File: config.mk
export PLATFORM = asap7
export DESIGN_NAME = cache_fill_ctrl
export DESIGN_NICKNAME = d
export VERILOG_FILES = /design/src/rtl/cache_fill_ctrl.sv
export SDC_FILE = /design/constraint.sdc
export NUM_CORES = 1
export LEC_CHECK = 0
export BUFFER_PORTS_ARGS = -buffer_cell BUFx2_ASAP7_75t_R
export CAP_MARGIN = 30
export CORE_AREA = 0.5 0.5 14.6 14.8
export CORNER = BC
export CTS_CLUSTER_SIZE = 24
export DETAILED_ROUTE_END_ITERATION = 10
export DIE_AREA = 0 0 15.1 15.3
export GPL_ROUTABILITY_DRIVEN = 0
export HOLD_SLACK_MARGIN = 5.0
export MAX_ROUTING_LAYER = M5
export PLACE_DENSITY = 0.55
export SYNTH_ARGS = -nofsm -noshare
export SYNTH_HDL_FRONTEND = slang
export SYNTH_SLANG_ARGS = --single-unit
File: constraint.sdc
# times in ps, capacitances in fF
create_clock -name clk -period 240 [get_ports clk]
set_input_delay 60 -clock clk [delete_from_list [all_inputs] [get_ports clk]]
set_output_delay 60 -clock clk [all_outputs]
set_load 3 [all_outputs]
File: src/rtl/cache_fill_ctrl.sv
// Fill controller for a single-line, 32-byte cache: tag lookup, byte-wide line
// fetch streamed into the cache write port, and hit/miss response signalling.
module cache_fill_ctrl #(
    parameter int unsigned ADDR_W = 16,
    parameter int unsigned CNT_W  = 16
) (
    input  logic              clk,
    input  logic              rst,
    input  logic              req_valid,
    input  logic [ADDR_W-1:0] req_addr,
    output logic              req_ready,
    input  logic              flush,
    output logic              resp_valid,
    output logic              resp_hit,
    output logic              mem_req_valid,
    input  logic              mem_req_ready,
    output logic [ADDR_W-1:0] mem_addr,
    input  logic              mem_data_valid,
    input  logic [7:0]        mem_data,
    output logic              cache_wren,
    output logic [7:0]        cache_data,
    output logic [4:0]        cache_wroffset,
    output logic [4:0]        cache_rdoffset,
    output logic [CNT_W-1:0]  hit_count,
    output logic [CNT_W-1:0]  miss_count
);

    localparam int unsigned TAG_W = ADDR_W - 5;
    localparam logic [CNT_W-1:0] CNT_ONE = CNT_W'(1);

    typedef enum logic [2:0] {
        S_IDLE,
        S_HIT,
        S_MREQ,
        S_FILL,
        S_SETTLE,
        S_RESP
    } state_t;

    state_t           state_q, state_d;
    logic             line_valid_q, line_valid_d;
    logic [TAG_W-1:0] tag_q, tag_d;
    logic [TAG_W-1:0] tag_req_q, tag_req_d;
    logic [4:0]       off_q, off_d;
    logic [4:0]       fill_cnt_q, fill_cnt_d;
    logic             resp_hit_q, resp_hit_d;
    logic [CNT_W-1:0] hit_cnt_q, hit_cnt_d;
    logic [CNT_W-1:0] miss_cnt_q, miss_cnt_d;
    logic             lookup_hit;

    always_ff @(posedge clk) begin
        if (rst) begin
            state_q      <= S_IDLE;
            line_valid_q <= 1'b0;
            tag_q        <= '0;
            tag_req_q    <= '0;
            off_q        <= '0;
            fill_cnt_q   <= '0;
            resp_hit_q   <= 1'b0;
            hit_cnt_q    <= '0;
            miss_cnt_q   <= '0;
        end else begin
            state_q      <= state_d;
            line_valid_q <= line_valid_d;
            tag_q        <= tag_d;
            tag_req_q    <= tag_req_d;
            off_q        <= off_d;
            fill_cnt_q   <= fill_cnt_d;
            resp_hit_q   <= resp_hit_d;
            hit_cnt_q    <= hit_cnt_d;
            miss_cnt_q   <= miss_cnt_d;
        end
    end

    // A simultaneous flush invalidates the line before the lookup, forcing a miss.
    assign lookup_hit = line_valid_q && !flush && (req_addr[ADDR_W-1:5] == tag_q);

    always_comb begin
        state_d        = state_q;
        line_valid_d   = line_valid_q;
        tag_d          = tag_q;
        tag_req_d      = tag_req_q;
        off_d          = off_q;
        fill_cnt_d     = fill_cnt_q;
        resp_hit_d     = resp_hit_q;
        hit_cnt_d      = hit_cnt_q;
        miss_cnt_d     = miss_cnt_q;
        req_ready      = 1'b0;
        resp_valid     = 1'b0;
        resp_hit       = 1'b0;
        mem_req_valid  = 1'b0;
        mem_addr       = '0;
        cache_wren     = 1'b0;
        cache_data     = '0;
        cache_wroffset = '0;

        case (state_q)
            S_IDLE: begin
                req_ready = 1'b1;
                if (req_valid) begin
                    tag_req_d = req_addr[ADDR_W-1:5];
                    off_d     = req_addr[4:0];
                    if (lookup_hit) begin
                        state_d    = S_HIT;
                        resp_hit_d = 1'b1;
                        if (hit_cnt_q != '1) hit_cnt_d = hit_cnt_q + CNT_ONE;
                    end else begin
                        state_d      = S_MREQ;
                        resp_hit_d   = 1'b0;
                        line_valid_d = 1'b0;
                        if (miss_cnt_q != '1) miss_cnt_d = miss_cnt_q + CNT_ONE;
                    end
                end else if (flush) begin
                    line_valid_d = 1'b0;
                end
            end
            S_HIT: begin
                state_d = S_RESP;
            end
            S_MREQ: begin
                mem_req_valid = 1'b1;
                mem_addr      = {tag_req_q, 5'b00000};
                if (mem_req_ready) begin
                    state_d    = S_FILL;
                    fill_cnt_d = '0;
                end
            end
            S_FILL: begin
                cache_wren     = mem_data_valid;
                cache_data     = mem_data;
                cache_wroffset = fill_cnt_q;
                if (mem_data_valid) begin
                    fill_cnt_d = fill_cnt_q + 5'd1;
                    if (fill_cnt_q == 5'd31) begin
                        tag_d        = tag_req_q;
                        line_valid_d = 1'b1;
                        state_d      = S_SETTLE;
                    end
                end
            end
            S_SETTLE: begin
                state_d = S_RESP;
            end
            S_RESP: begin
                resp_valid = 1'b1;
                resp_hit   = resp_hit_q;
                state_d    = S_IDLE;
            end
            default: begin
                state_d = S_IDLE;
            end
        endcase
    end

    assign cache_rdoffset = off_q;
    assign hit_count      = hit_cnt_q;
    assign miss_count     = miss_cnt_q;

endmodule

# ---- Word level (Yosys, flattened, before mapping)
# Index checks and enable logic that the tools add are counted.
dict set report op_classes {
  addsub 3
  multipliers 0
  n_div 0
  n_lt_le_gt_ge 0
  n_eq_ne 15
  shift 0
  muxes 24
  bitwise 1
  reduce_logical 14
}
# op count
set ops {}
lappend ops {{adder 16 x 1 -> 16 bit (second input constant)} 2}
lappend ops {{inequality test 16 bit (second input constant)} 2}
lappend ops {{two-way mux 16 bit} 1}
lappend ops {{two-way mux 5 bit} 3}
lappend ops {{two-way mux 3 bit} 4}
lappend ops {{case mux 3 bit (4 select lines)} 1}
lappend ops {{AND reduction 4 bit} 3}
lappend ops {{== test 11 bit} 1}
lappend ops {{two-way mux 1 bit} 11}
lappend ops {{case mux 5 bit (2 select lines)} 1}
lappend ops {{two-way mux 8 bit} 1}
lappend ops {{inequality test 2 bit (second input constant)} 4}
lappend ops {{== test 3 x 2 -> 1 bit (second input constant)} 2}
lappend ops {{== test 3 bit (second input constant)} 2}
lappend ops {{inequality test 3 bit (second input constant)} 2}
lappend ops {{AND reduction 3 bit} 2}
lappend ops {{adder 5 x 1 -> 5 bit (second input constant)} 1}
lappend ops {{== test 5 bit (second input constant)} 1}
lappend ops {{AND reduction 5 bit} 1}
lappend ops {{nonzero test 2 bit} 2}
lappend ops {{== test 3 x 1 -> 1 bit (second input constant)} 1}
lappend ops {{logical NOT 3 bit} 1}
lappend ops {{logical AND 1 bit} 2}
lappend ops {{two-way mux 2 bit} 1}
lappend ops {{5 further kinds} 5}
dict set report word_totals {
  regBits 69
  latchBits 0
  ramBits 0
  rom_bits 0
  input_bits 30
  wordCells 66
  memories 0
}

# ---- Depth between registers and ports, before layout
# Gate-level depths: netlist (run 1).
dict set report logic_depth {
  ltp_word 6
  mapped_depth 10
  mapped_depth_nobuf 7
}

# ---- Worst setup path after synthesis (run 1)
# OpenSTA, ideal clock, no wires.
dict set report synth_timing {
  path_type {flip-flop to flip-flop}
  startpoint {register state_q[0]}
  endpoint {register miss_cnt_q[3] (netlist: miss_count[3])}
  t_arrival_ps 222.4
  path_slack_ps 2.4
  stages_incl_launch_ff 10
  synth_period_minus_slack_ps 237.6
  cell_sequence {DFFHQNx1 > INVx2 > OR3x2 > INVx5 > AND2x4 > BUFx6f > OA31x2 > BUFx12f > AO31x2 > AND3x2}
}
dict set report synth_via {
  elab_chain_cells 2
}
# element line_no
set synth_rtl {}
lappend synth_rtl {{start: declaration} 40} ;# state_t state_q, state_d;
lappend synth_rtl {{start signal: assignment} 63} ;# state_q <= state_d;
lappend synth_rtl {{logical NOT 3 bit} 97} ;# case (state_q)
lappend synth_rtl {{AND reduction 4 bit (no line)} -}
lappend synth_rtl {{end signal: assignment} 71} ;# miss_cnt_q <= miss_cnt_d;
lappend synth_rtl {{end: declaration} 48} ;# logic [CNT_W-1:0] miss_cnt_q, miss_cnt_d;
# Every way passes these cells.
# A chain may end at the register's enable or synchronous reset.

# ---- Final worst setup path (run 1)
dict set report layout_timing {
  startpoint {register state_q[0]}
  endpoint {output mem_addr[9]}
}
dict set report layout_via {
  elab_chain_cells 2
}
# element line_no
set layout_rtl {}
lappend layout_rtl {{== test 3 x 2 -> 1 bit} 97}
lappend layout_rtl {{two-way mux 16 bit} 97}
lappend layout_rtl {{end: declaration} 17} ;# output logic [ADDR_W-1:0] mem_addr,
# Every way passes these cells.

==> run metrics, run 1 <==
status complete, but fails checks; violated checks negative setup slack; H-tree Lvls 3; dpl ws -2.63 ps; Final Slew Violations 0; fin crit share 104%; Die Y 15.3 µm; hold depth 1; Placed Cells 668; Die X 15.1 µm; Final HPWL DP 960 µm; wire length per cell 1.85 µm; Reg2Reg Depth 9; cell leakage power 50.8 nW; routed vias/inst 6.49; Root Buffer BUFx4; core box area 197 µm²; min-delay src hit_count[15]; worst skew pair latency 47 ps; buffer and inverter count on the worst path 4; DRT Wirelength 1300 µm; Num CTS Buffers 9; clk slew on worst S/H paths 16 ps; Tmin final 249 ps; worst r2r dst miss_count[2]; final clock skew 3.26 ps; Worst Path Required 180 ps; TritonCTS Sinks 69; Mapped Area 58.4 µm²; NumNets Final 624; crit path launch type register; setup violators final 11; # DRC 0; Crit Path Max Fanout 7; Rows 52; Yosys cell types 38; maxcap violations 0; Area after DPL 68.7 µm²; syn_area_per_cell 0.126 µm²; power per cell area 20600 mW/mm²; hold path endpoint hit_count[15]; worst-margin pin slew 55.5 ps; sequential area share after synthesis 34.4%; Final ANT Viol Nets 0; Routed M3 length 604 µm; Top Ports 101; crit-path max cell delay 44 ps; min setup slack post-route -9.21 ps; CP endpoint kind output pin; Tot GR Track Use 8.99%; Yosys warnings 1; register-to-register setup slack 8 ps; Async S/R FF share, synth 0%; reg2reg start state_q[0]; ANT cells 0; Top FF cell, synth DFFHQNx1; share of layout cells above drive strength 1 49.4%; CP dominant cell by count BUFx6f; drt pass-1 iters 4; Final Hold Viols 0; area grow syn2layout 26.0%; PortBufs 95; critical path's slowest cell DFFHQNx1; largest net degree at the start of global routing 30; fin area 73.6 µm²; fin cells 701; Hold Crit Class register to register; Starting Density 29.6%; maximum VDD drop 4.12 mV; initial DRC count 68; synthesized instance count 465; number of global-route vias before repair 4406; CTS tree done; total number of vias 4549; WS Path Type register to output pin; Max clock buf depth 2; M2 wire length 546 µm; CP cell instances INVx2, BUFx6f, OR3x2, INVx4, AND2x4, BUFx6f; Die ar. 231 µm²; Slew headroom 82.6%; global-route wire length before repair 2040 µm; Pwr Total 1.51 mW; Peak Freq 4010 MHz; flop and latch count out of synthesis 69; total gr overflow 0; WP data arrival 189 ps; routed wl M4 92 µm; Top delay family on crit path buffers and inverters; unrepaired setup endpoints after global routing true
cell usage after synthesis, types with 2 or more instances:
cell      instances  area, µm²
DFFHQNx1         69       20.1
INVx1            63       2.76
BUFx6f            3      0.437
NOR3x1            2      0.321
OA211x2          33       3.85
OR4x1            14       1.43
OA21x2           11       1.12
AND3x1           28       2.45
AND5x1            5      0.583
OA31x2            4      0.875
AND3x2            6      0.612
AND4x1            5      0.510
OR2x2            19       1.66
INVx2             2      0.117
AO21x1           22       1.92
NOR2x1           27       2.36
AND2x2           18       1.57
AOI21x1          11       1.28
AO31x2            9       2.10
XOR2x2           11       1.76
OR3x1            20       1.75
NAND2x1          25       2.19
OR5x1             8      0.933
BUFx2            25       1.82
XNOR2x2          12       1.92
layout by cell type (no fill, tap or decap), types with 3 or more instances in the layout:
cell type	instances
BUFx2	75
DFFHQNx1	69
INVx1	62
BUFx3	54
OA211x2	33
AND3x1	28
NOR2x1	26
NAND2x1	23
AO21x1	22
OR2x2	19
OR3x1	19
OR4x1	14
BUFx6f	13
XNOR2x2	12
XOR2x2	11
AOI21x1	11
OA21x2	11
AND2x2	10
AND2x4	9
AO31x2	9
BUFx4	9
OR5x1	8
AND3x2	6
AND4x1	5
AND5x1	5
TIELOx1	5
OA31x2	4
NAND2x2	3
INVx3	3
BUFx4f	3
worst reg2reg max path, delay by kind of cell (launching register included):
family | cells | stage delay [ps]
and+or+nand+nor | 3 | 84
buffers and inverters | 4 | 57
DFF | 1 | 44
AOI/OAI and AO/OA | 2 | 41
state kept, by name, summed over array words and instances, names as in the netlist:
| signal | flops |
|---|---|
| cache_rdoffset | 5 |
| fill_cnt_q | 5 |
| hit_count | 16 |
| line_valid_q | 1 |
| miss_count | 16 |
| resp_hit_q | 1 |
| state_q | 3 |
| tag_q | 11 |
| tag_req_q | 11 |
final cells by class:
| cell class | count | area [µm²] |
|---|---|---|
| fillers | 942 | 124 |
| multi-input cells | 298 | 33.2 |
| flip-flops and latches | 69 | 20.1 |
| repair buffers | 143 | 12.3 |
| inverters | 67 | 3.12 |
| well taps | 104 | 3.03 |
| clock buffers | 13 | 1.41 |
| tie cells | 5 | 0.219 |
| clock inverters | 1 | 0.0729 |
| repair inverters | 1 | 0.0729 |
stage by stage:
step                utilization (%)  TNS [ps]  hold WS, ps
finish                         37.3     -97.5         38.6
floorplan                         -         0         36.9
detailed placement             34.8     -9.98         38.7
global route                   37.3      -216         37.3
global placement               34.8    -0.379         37.7
CTS                            36.7      -108         37.3
layer usage:
layer,track usage [%],part of all wire (%),up-vias
M3,13.3,47,244
M2,15.9,42,2415
M6,-,0,0
M7,-,0,-
M1,-,-,1836
M4,1.90,7.1,54
M5,2.75,4.0,0
kinds of logic after synthesis:
| group | Yosys count | synth area share [%] |
|---|---|---|
| flip-flops | 69 | 34.4 |
| AND/OR/NAND/NOR | 181 | 29.2 |
| buffers and inverters | 97 | 9.71 |
| AO/OA/AOI/OAI | 94 | 20.2 |
| other | 1 | 0.0749 |
| XOR/XNOR | 23 | 6.32 |
power breakdown:
part           total (mW)  switching (mW)  internal (mW)
Clock               0.293           0.153          0.140
Sequential          0.544          0.0208          0.523
Combinational       0.675           0.352          0.323
how the worst max path moves through the flow:
stage	start	endpoint	slack, ps	depth (start not counted)
3_3_place_gp	req_addr[14]	hit_count[12]	-0.3	7
3_5_place_dp	req_addr[14]	hit_count[4]	-3	7
6_report	state_q[0]	mem_addr[9]	-9	6
5_1_grt	state_q[0]	mem_addr[14]	-18	6
4_1_cts	state_q[0]	mem_addr[13]	-10	6
2_1_floorplan	state_q[0]	miss_count[3]	2	9
what timing repair did:
item | 4_1_cts | 5_1_grt
resized for setup | 49 | 15
setup endpoints to repair | 21 | 28
pin swaps | 9 | 7
setup buffers | 6 | 11
hold buffers | 0 | 0
gates cloned | 2 | 0
Note: power is estimated with default switching activity, not from simulation.
==> run 2: changes to the inputs <==
--- a/config.mk
+++ b/config.mk
@@ -7,6 +7,8 @@
 export LEC_CHECK = 0
 export BUFFER_PORTS_ARGS = -buffer_cell BUFx2_ASAP7_75t_R
 export CAP_MARGIN = 30
+export CELL_PAD_IN_SITES_DETAIL_PLACEMENT = 1
+export CELL_PAD_IN_SITES_GLOBAL_PLACEMENT = 2
 export CORE_AREA = 0.5 0.5 14.6 14.8
 export CORNER = BC
 export CTS_CLUSTER_SIZE = 24
@@ -15,7 +17,7 @@
 export GPL_ROUTABILITY_DRIVEN = 0
 export HOLD_SLACK_MARGIN = 5.0
 export MAX_ROUTING_LAYER = M5
-export PLACE_DENSITY = 0.55
+export PLACE_DENSITY = 0.77
 export SYNTH_ARGS = -nofsm -noshare
 export SYNTH_HDL_FRONTEND = slang
 export SYNTH_SLANG_ARGS = --single-unit
==> constraint.sdc (replaced) <==
# times in ps, capacitances in fF
create_clock -name clk -period 240 [get_ports clk]
set_input_delay 12 -clock clk [delete_from_list [all_inputs] [get_ports clk]]
set_output_delay 12 -clock clk [all_outputs]
set_load 3 [all_outputs]
==> run metrics, run 2 (synthesis results as in run 1) <==
Pwr Total 1.53 mW (was 1.51 mW); maxcap violations 0 (unchanged); CP dominant cell by count OR5x1 (was BUFx6f); maximum VDD drop 5.89 mV (was 4.12 mV); internal power 1.03 mW (was 0.986 mW); DRT Wirelength 1330 µm (was 1300 µm); Worst Path Required 281 ps (was 180 ps); Final ANT Viol Nets 0 (unchanged); largest net degree at the start of global routing 25 (was 30); Setup Buffers After CTS 0 (was 6); core box area 197 µm² (unchanged); P_sw 0.503 mW (was 0.526 mW); crit path launch type register (unchanged); wire length per cell 1.89 µm (was 1.85 µm); unrepaired setup endpoints after global routing false (was true); worst r2r dst hit_count[1] (was miss_count[2]); Die Y 15.3 µm (unchanged); Final Slew Violations 0 (unchanged); number of global-route vias before repair 4568 (was 4406); fin area 72.7 µm² (was 73.6 µm²); Area after DPL 68.7 µm² (about the same); crit-path max cell delay 47 ps (was 44 ps); Switching Share 32.8% (was 34.8%); routed vias/inst 6.39 (was 6.49); fin crit share 97.4% (was 104%); Tmin final 234 ps (was 249 ps); Critical Path End hit_count[1] (was mem_addr[9]); most frequent cells in the layout BUFx2 (118), DFFHQNx1 (69), INVx1 (63) (was BUFx2 (75), DFFHQNx1 (69), INVx1 (62)); initial DRC count 81 (was 68); power share of the combinational group 37.8% (was 44.6%); status finished clean (was complete, but fails checks); fin util 36.9% (was 37.3%); global-route wire length before repair 2110 µm (was 2040 µm); Num CTS Buffers 9 (unchanged); fin cells 707 (was 701); Max clock buf depth 2 (unchanged); CP endpoint kind register (was output pin); reg2reg start hit_count[1] (was state_q[0]); Seq pwr share 35.3% (was 36.0%); clk slew on worst S/H paths 17 ps (was 16 ps); total gr overflow 0 (unchanged); Die ar. 231 µm² (unchanged); drt pass-1 iters 4 (unchanged); Slew headroom 77.1% (was 82.6%); Top delay family on crit path simple AND/OR/NAND/NOR gates (was buffers and inverters); TritonCTS Sinks 69 (unchanged); CTS tree done (unchanged); register-to-register setup slack 6 ps (was 8 ps); Hold Crit Class input port to register (was register to register); # fillers 1210 (was 942); ANT cells 0 (unchanged); Starting Density 29.6% (unchanged); NumNets Final 628 (was 624); cell leakage power 48.1 nW (was 50.8 nW); worst skew pair latency 47 ps (about the same); area grow syn2layout 24.5% (was 26.0%); Crit Path Max Fanout 12 (was 7); PortBufs 95 (unchanged); critical path's slowest cell OR5x1 (was DFFHQNx1); commonest non-fill, non-tap cell in the layout BUFx2 (unchanged); CP cell instances OR5x1, OR5x1, AND5x2, BUFx6f, NAND2x1, AND3x1 (was INVx2, BUFx6f, OR3x2, INVx4, AND2x4, BUFx6f); Reg area 20.1 µm² (unchanged); Rows 52 (unchanged); Top Ports 101 (unchanged); Tot GR Track Use 9.23% (was 8.99%); power per cell area 21100 mW/mm² (was 20600 mW/mm²); share of layout cells above drive strength 1 49.1% (was 49.4%); CP Launch Point hit_count[1] (was state_q[0]); WS Path Type register to register (was register to output pin); Reg2Reg Depth 6 (was 9); # DRC 0 (unchanged); Die X 15.1 µm (unchanged); Root Buffer BUFx4 (unchanged); Final Hold Viols 0 (unchanged); Final HPWL DP 1000 µm (was 960 µm); WP data arrival 275 ps (was 189 ps); setup violators final 0 (was 11); Worst path depth 6 (unchanged); H-tree Lvls 3 (unchanged); buffer and inverter count on the worst path 1 (was 4); Placed Cells 668 (unchanged); clock share of power 26.9% (was 19.4%); final setup TNS 0 ps (was -97.5 ps); worst-margin pin slew 73.4 ps (was 55.5 ps); total number of vias 4518 (was 4549); Peak Freq 4280 MHz (was 4010 MHz); Multi-input gate area 32.6 µm² (was 33.2 µm²); final clock skew 3.09 ps (was 3.26 ps)
-- run 2: cell types whose count changed in the layout (fill, tap and decap cells not counted), moves of 2 or more --
| cell | delta |
|---|---|
| AND2x2 | +8 |
| AND2x4 | -8 |
| BUFx12 | +4 |
| BUFx2 | +43 |
| BUFx3 | -27 |
| BUFx6f | -10 |
| INVx3 | -3 |
| NAND2x1 | +2 |
| NAND2x2 | -2 |
-- run 2: how the worst min path moves through the flow --
stage	from	end	slack, ps	cells after the start
after CTS	mem_req_ready	fill_cnt_q[2]	8	4
after floorplan	req_valid	state_q[1]	18	2
after global routing	req_addr[1]	cache_rdoffset[1]	9	4
after global placement	hit_count[15]	hit_count[15]	39	1
after detailed placement	hit_count[15]	hit_count[15]	39	1
final	mem_req_ready	fill_cnt_q[2]	9	4
-- run 2: repair_timing --
item / in CTS / in global routing
hold buffers: 23 / 0
endpoints found under the hold margin: 26 / 0
gates resized for setup: 0 / 0
-- run 2: layout make-up --
cell class,instances,share of cell area [%]
clock buffers,16,3.19
flip-flops and latches,69,27.7
repair buffers,148,15.7
tie cells,5,0.301
well taps,104,4.17
multi-input cells,298,44.8
inverters,67,4.21
-- run 2: per-layer routing --
layer / up-vias / share of wire (%) / track usage [%] / wire (µm)
M2: 2443 / 42 / 15.4 / 559
M1: 1846 / - / - / -
M5: 0 / 3.8 / 2.57 / 50
M7: - / 0 / - / 0
M6: 0 / 0 / - / 0
M3: 172 / 49 / 14.6 / 657
M4: 57 / 5.0 / 1.94 / 66
-- run 2: worst min-delay path, stage by stage --
cell    delay, ps
BUFx2          11
AO21x1         23
INVx1           7
AO32x1         15
-- run 2: per-stage QoR --
stage	setup slack, ps	hold slack [ps]
6_report	6.35	9.46
5_1_grt	1.10	9.28
2_1_floorplan	2.42	17.9
4_1_cts	8.03	7.50
3_3_place_gp	7.84	39.3
3_5_place_dp	4.29	39.4
-- run 2: power groups by stage --
stage	logic (mW)	clock network (mW)	registers [mW]
floorplan	0.452	0	0.567
detailed placement	0.572	0	0.558
CTS	0.586	0.416	0.542
finish	0.580	0.412	0.541
global route	0.609	0.430	0.543
global placement	0.568	0	0.558
==> run 3: changes to the inputs <==
==> config.mk (replaced) <==
export PLATFORM = asap7
export DESIGN_NAME = cache_fill_ctrl
export DESIGN_NICKNAME = d
export VERILOG_FILES = /design/src/rtl/cache_fill_ctrl.sv
export SDC_FILE = /design/constraint.sdc
export NUM_CORES = 1
export LEC_CHECK = 0
export ABC_AREA = 1
export BUFFER_PORTS_ARGS = -buffer_cell BUFx2_ASAP7_75t_R
export CAP_MARGIN = 30
export CELL_PAD_IN_SITES_DETAIL_PLACEMENT = 1
export CELL_PAD_IN_SITES_GLOBAL_PLACEMENT = 2
export CORE_AREA = 0.5 0.5 15.4 15.6
export CORNER = BC
export CTS_CLUSTER_SIZE = 24
export DETAILED_ROUTE_END_ITERATION = 10
export DIE_AREA = 0 0 15.9 16.1
export GPL_ROUTABILITY_DRIVEN = 0
export HOLD_SLACK_MARGIN = 5.0
export MAX_ROUTING_LAYER = M5
export PLACE_DENSITY = 0.73
export SYNTH_ARGS = -nofsm -noshare
export SYNTH_HDL_FRONTEND = slang
export SYNTH_SLANG_ARGS = --single-unit
==> constraint.sdc (replaced) <==
# times in ps, capacitances in fF
create_clock -name clk -period 288 [get_ports clk]
set_input_delay 14.4 -clock clk [delete_from_list [all_inputs] [get_ports clk]]
set_output_delay 14.4 -clock clk [all_outputs]
set_load 3 [all_outputs]
==> run metrics, run 3 <==
area grow syn2layout 18.6% (was 24.5%); total number of vias 4573 (was 4518); maxcap violations 0 (unchanged); Final HPWL DP 991 µm (was 1000 µm); DRT Wirelength 1320 µm (was 1330 µm); synth top area cells DFFHQNx1 (31%), NAND2x1 (7.2%), XOR2x2 (7.1%) (was DFFHQNx1 (34%), OA211x2 (6.6%), INVx1 (4.7%)); routed vias/inst 6.04 (was 6.39); wire length per cell 1.74 µm (was 1.89 µm); flop and latch count out of synthesis 69 (unchanged); setup violators final 0 (unchanged); number of global-route vias before repair 4788 (was 4568); core box area 221 µm² (was 197 µm²); most frequent cells in the layout BUFx2 (136), DFFHQNx1 (69), INVx1 (54), NAND2x1 (54), NOR2x1 (44) (was BUFx2 (118), DFFHQNx1 (69), INVx1 (63)); WS Path Type register to register (unchanged); Commonest cells post-synth DFFHQNx1 (69), INVx1 (54), NAND2x1 (54) (was DFFHQNx1 (69), INVx1 (63), OA211x2 (33)); post-synth top area share 30.7% (was 34.4%); drt pass-1 iters 4 (unchanged); Starting Density 29.8% (was 29.6%); sequential area share after synthesis 30.7% (was 34.4%); Final ANT Viol Nets 0 (unchanged); Tmin final 257 ps (was 234 ps); # fillers 1356 (was 1210); Top FF cell, synth DFFHQNx1 (unchanged); final clock skew 3.22 ps (was 3.09 ps); Hold Crit Class input port to register (unchanged); Final Hold Viols 0 (unchanged); TritonCTS Sinks 69 (unchanged); commonest non-fill, non-tap cell in the layout BUFx2 (unchanged); fin cells 757 (was 707); Peak Freq 3890 MHz (was 4280 MHz); PortBufs 95 (unchanged); global-route wire length before repair 2200 µm (was 2110 µm); Multi-input gate area 39.1 µm² (was 32.6 µm²); Final Slew Violations 0 (unchanged); clk slew on worst S/H paths 17 ps (about the same); H-tree Lvls 3 (unchanged); share of layout cells above drive strength 1 48.1% (was 49.1%); worst skew pair latency 48 ps (was 47 ps); Die X 15.9 µm (was 15.1 µm); # DRC 0 (unchanged); Yosys warnings 1 (unchanged); NumNets Final 674 (was 628); cell leakage power 49.5 nW (was 48.1 nW); Num CTS Buffers 9 (unchanged); status finished clean (unchanged); fin util 35.3% (was 36.9%); CTS tree done (unchanged); Rows 55 (was 52); fin crit share 89.3% (was 97.4%); Worst Path Required 324 ps (was 281 ps); CP endpoint kind register (unchanged); synthesized instance count 515 (was 465); total gr overflow 0 (unchanged); final setup TNS 0 ps (unchanged); WP data arrival 294 ps (was 275 ps); unrepaired setup endpoints after global routing false (unchanged); crit path launch type register (unchanged); worst-margin pin slew 120 ps (was 73.4 ps); Max clock buf depth 2 (unchanged); syn_area_per_cell 0.127 µm² (was 0.126 µm²); Die ar. 256 µm² (was 231 µm²); Yosys cell types 34 (was 38); power per cell area 15200 mW/mm² (was 21100 mW/mm²); Tot GR Track Use 8.67% (was 9.23%); Placed Cells 703 (was 668); Yosys top cell by area DFFHQNx1 (unchanged); initial DRC count 35 (was 81); Crit Path Max Fanout 16 (was 12); ANT cells 0 (unchanged); Mapped Area 65.6 µm² (was 58.4 µm²); largest net degree at the start of global routing 35 (was 25); most common cell in the netlist DFFHQNx1 (unchanged); Reg area 20.1 µm² (unchanged); Async S/R FF share, synth 0% (unchanged); Root Buffer BUFx4 (unchanged); maximum VDD drop 3.44 mV (was 5.89 mV); Top Ports 101 (unchanged); Die Y 16.1 µm (was 15.3 µm); Slew headroom 62.5% (was 77.1%)
==> run 3: changes by cell type in the layout (fill, tap and decap cells not counted), moves of 19 or more <==
cell / change
AOI21x1: +28
NAND2x1: +29
NAND2x2: +22
OA211x2: -20
OA21x2: +24
OAI21x1: +35
OR2x2: -19
OR3x1: -20
==> run 3: worst paths after layout <==
path | slack (ps) | cells after the start | from | end
max reg2reg | 31 | 9 | miss_count[0] | miss_count[3]
min reg2reg | 41 | 1 | miss_count[15] | miss_count[15]
max | 31 | 9 | miss_count[0] | miss_count[3]
min | 8 | 5 | mem_req_ready | state_q[0]
==> run 3: critical path, cell delays in order, from the launching register on <==
cell and delay, ps:
DFFHQNx1 53, NOR2x2 19, NAND2x2 15, NOR2x2 15
NAND2x2 15, NOR2x2 15, AND2x4 29, NOR2x2 45
NAND2x1 14, AOI21x1 11
==> run 3: power by group <==
| part | internal [mW] | total [mW] | switching (mW) | leakage, nW |
|---|---|---|---|---|
| sequential | 0.440 | 0.466 | 0.0266 | 11.3 |
| combinational | 0.198 | 0.480 | 0.282 | 37.2 |
| clock | 0.106 | 0.235 | 0.129 | 1.04 |
==> run 3: cells by family (layout without fill, tap and decap cells) <==
family / count (synthesis) / count (layout) / synth area share [%]
simple gates: 181 / 181 / 28.4
compound gates: 133 / 133 / 22.7
buf+inv: 96 / 224 / 9.64
flops: 69 / 69 / 30.7
xor+xnor: 35 / 35 / 8.55
other cells: 1 / 5 / 0.0667
==> run 3: area by class of cell <==
cell class                 instances  share of cell area (%)
tie                                5                   0.281
sequential                        69                    25.9
clock inverter                     1                  0.0937
timing repair buffer             144                    13.7
clock buffer                      13                    1.72
inverter                          66                    3.95
tap                              110                    4.12
multi-input combinational        349                    50.3
==> run 3: what timing repair did <==
item,CTS,global route
hold endpoints to repair,17,2
setup buffers,0,0
hold buffers,38,2
resized for setup,0,0
setup endpoints to repair,0,0
==> run 3: stage by stage <==
step / worst slack, ps / cell area, µm² / hold WS, ps / total power [mW]
after CTS: 32.9 / 77.7 / 5.20 / 1.20
after global routing: 21.7 / 77.8 / 5.17 / 1.23
after detailed placement: 37.2 / 73.5 / 32.0 / 0.948
after global placement: 43.2 / 73.5 / 31.8 / 0.943
final: 30.8 / 77.8 / 7.55 / 1.18
after floorplan: 71.2 / 65.8 / 20.0 / 0.880
==> run 3: layer usage <==
layer / routed length (µm) / GRT usage, % / vias to the layer above
M1: - / - / 1880
M2: 535 / 14.5 / 2461
M3: 660 / 13.7 / 164
M4: 71 / 2.18 / 68
M5: 51 / 2.10 / 0
M6: 0 / - / 0
M7: 0 / - / -
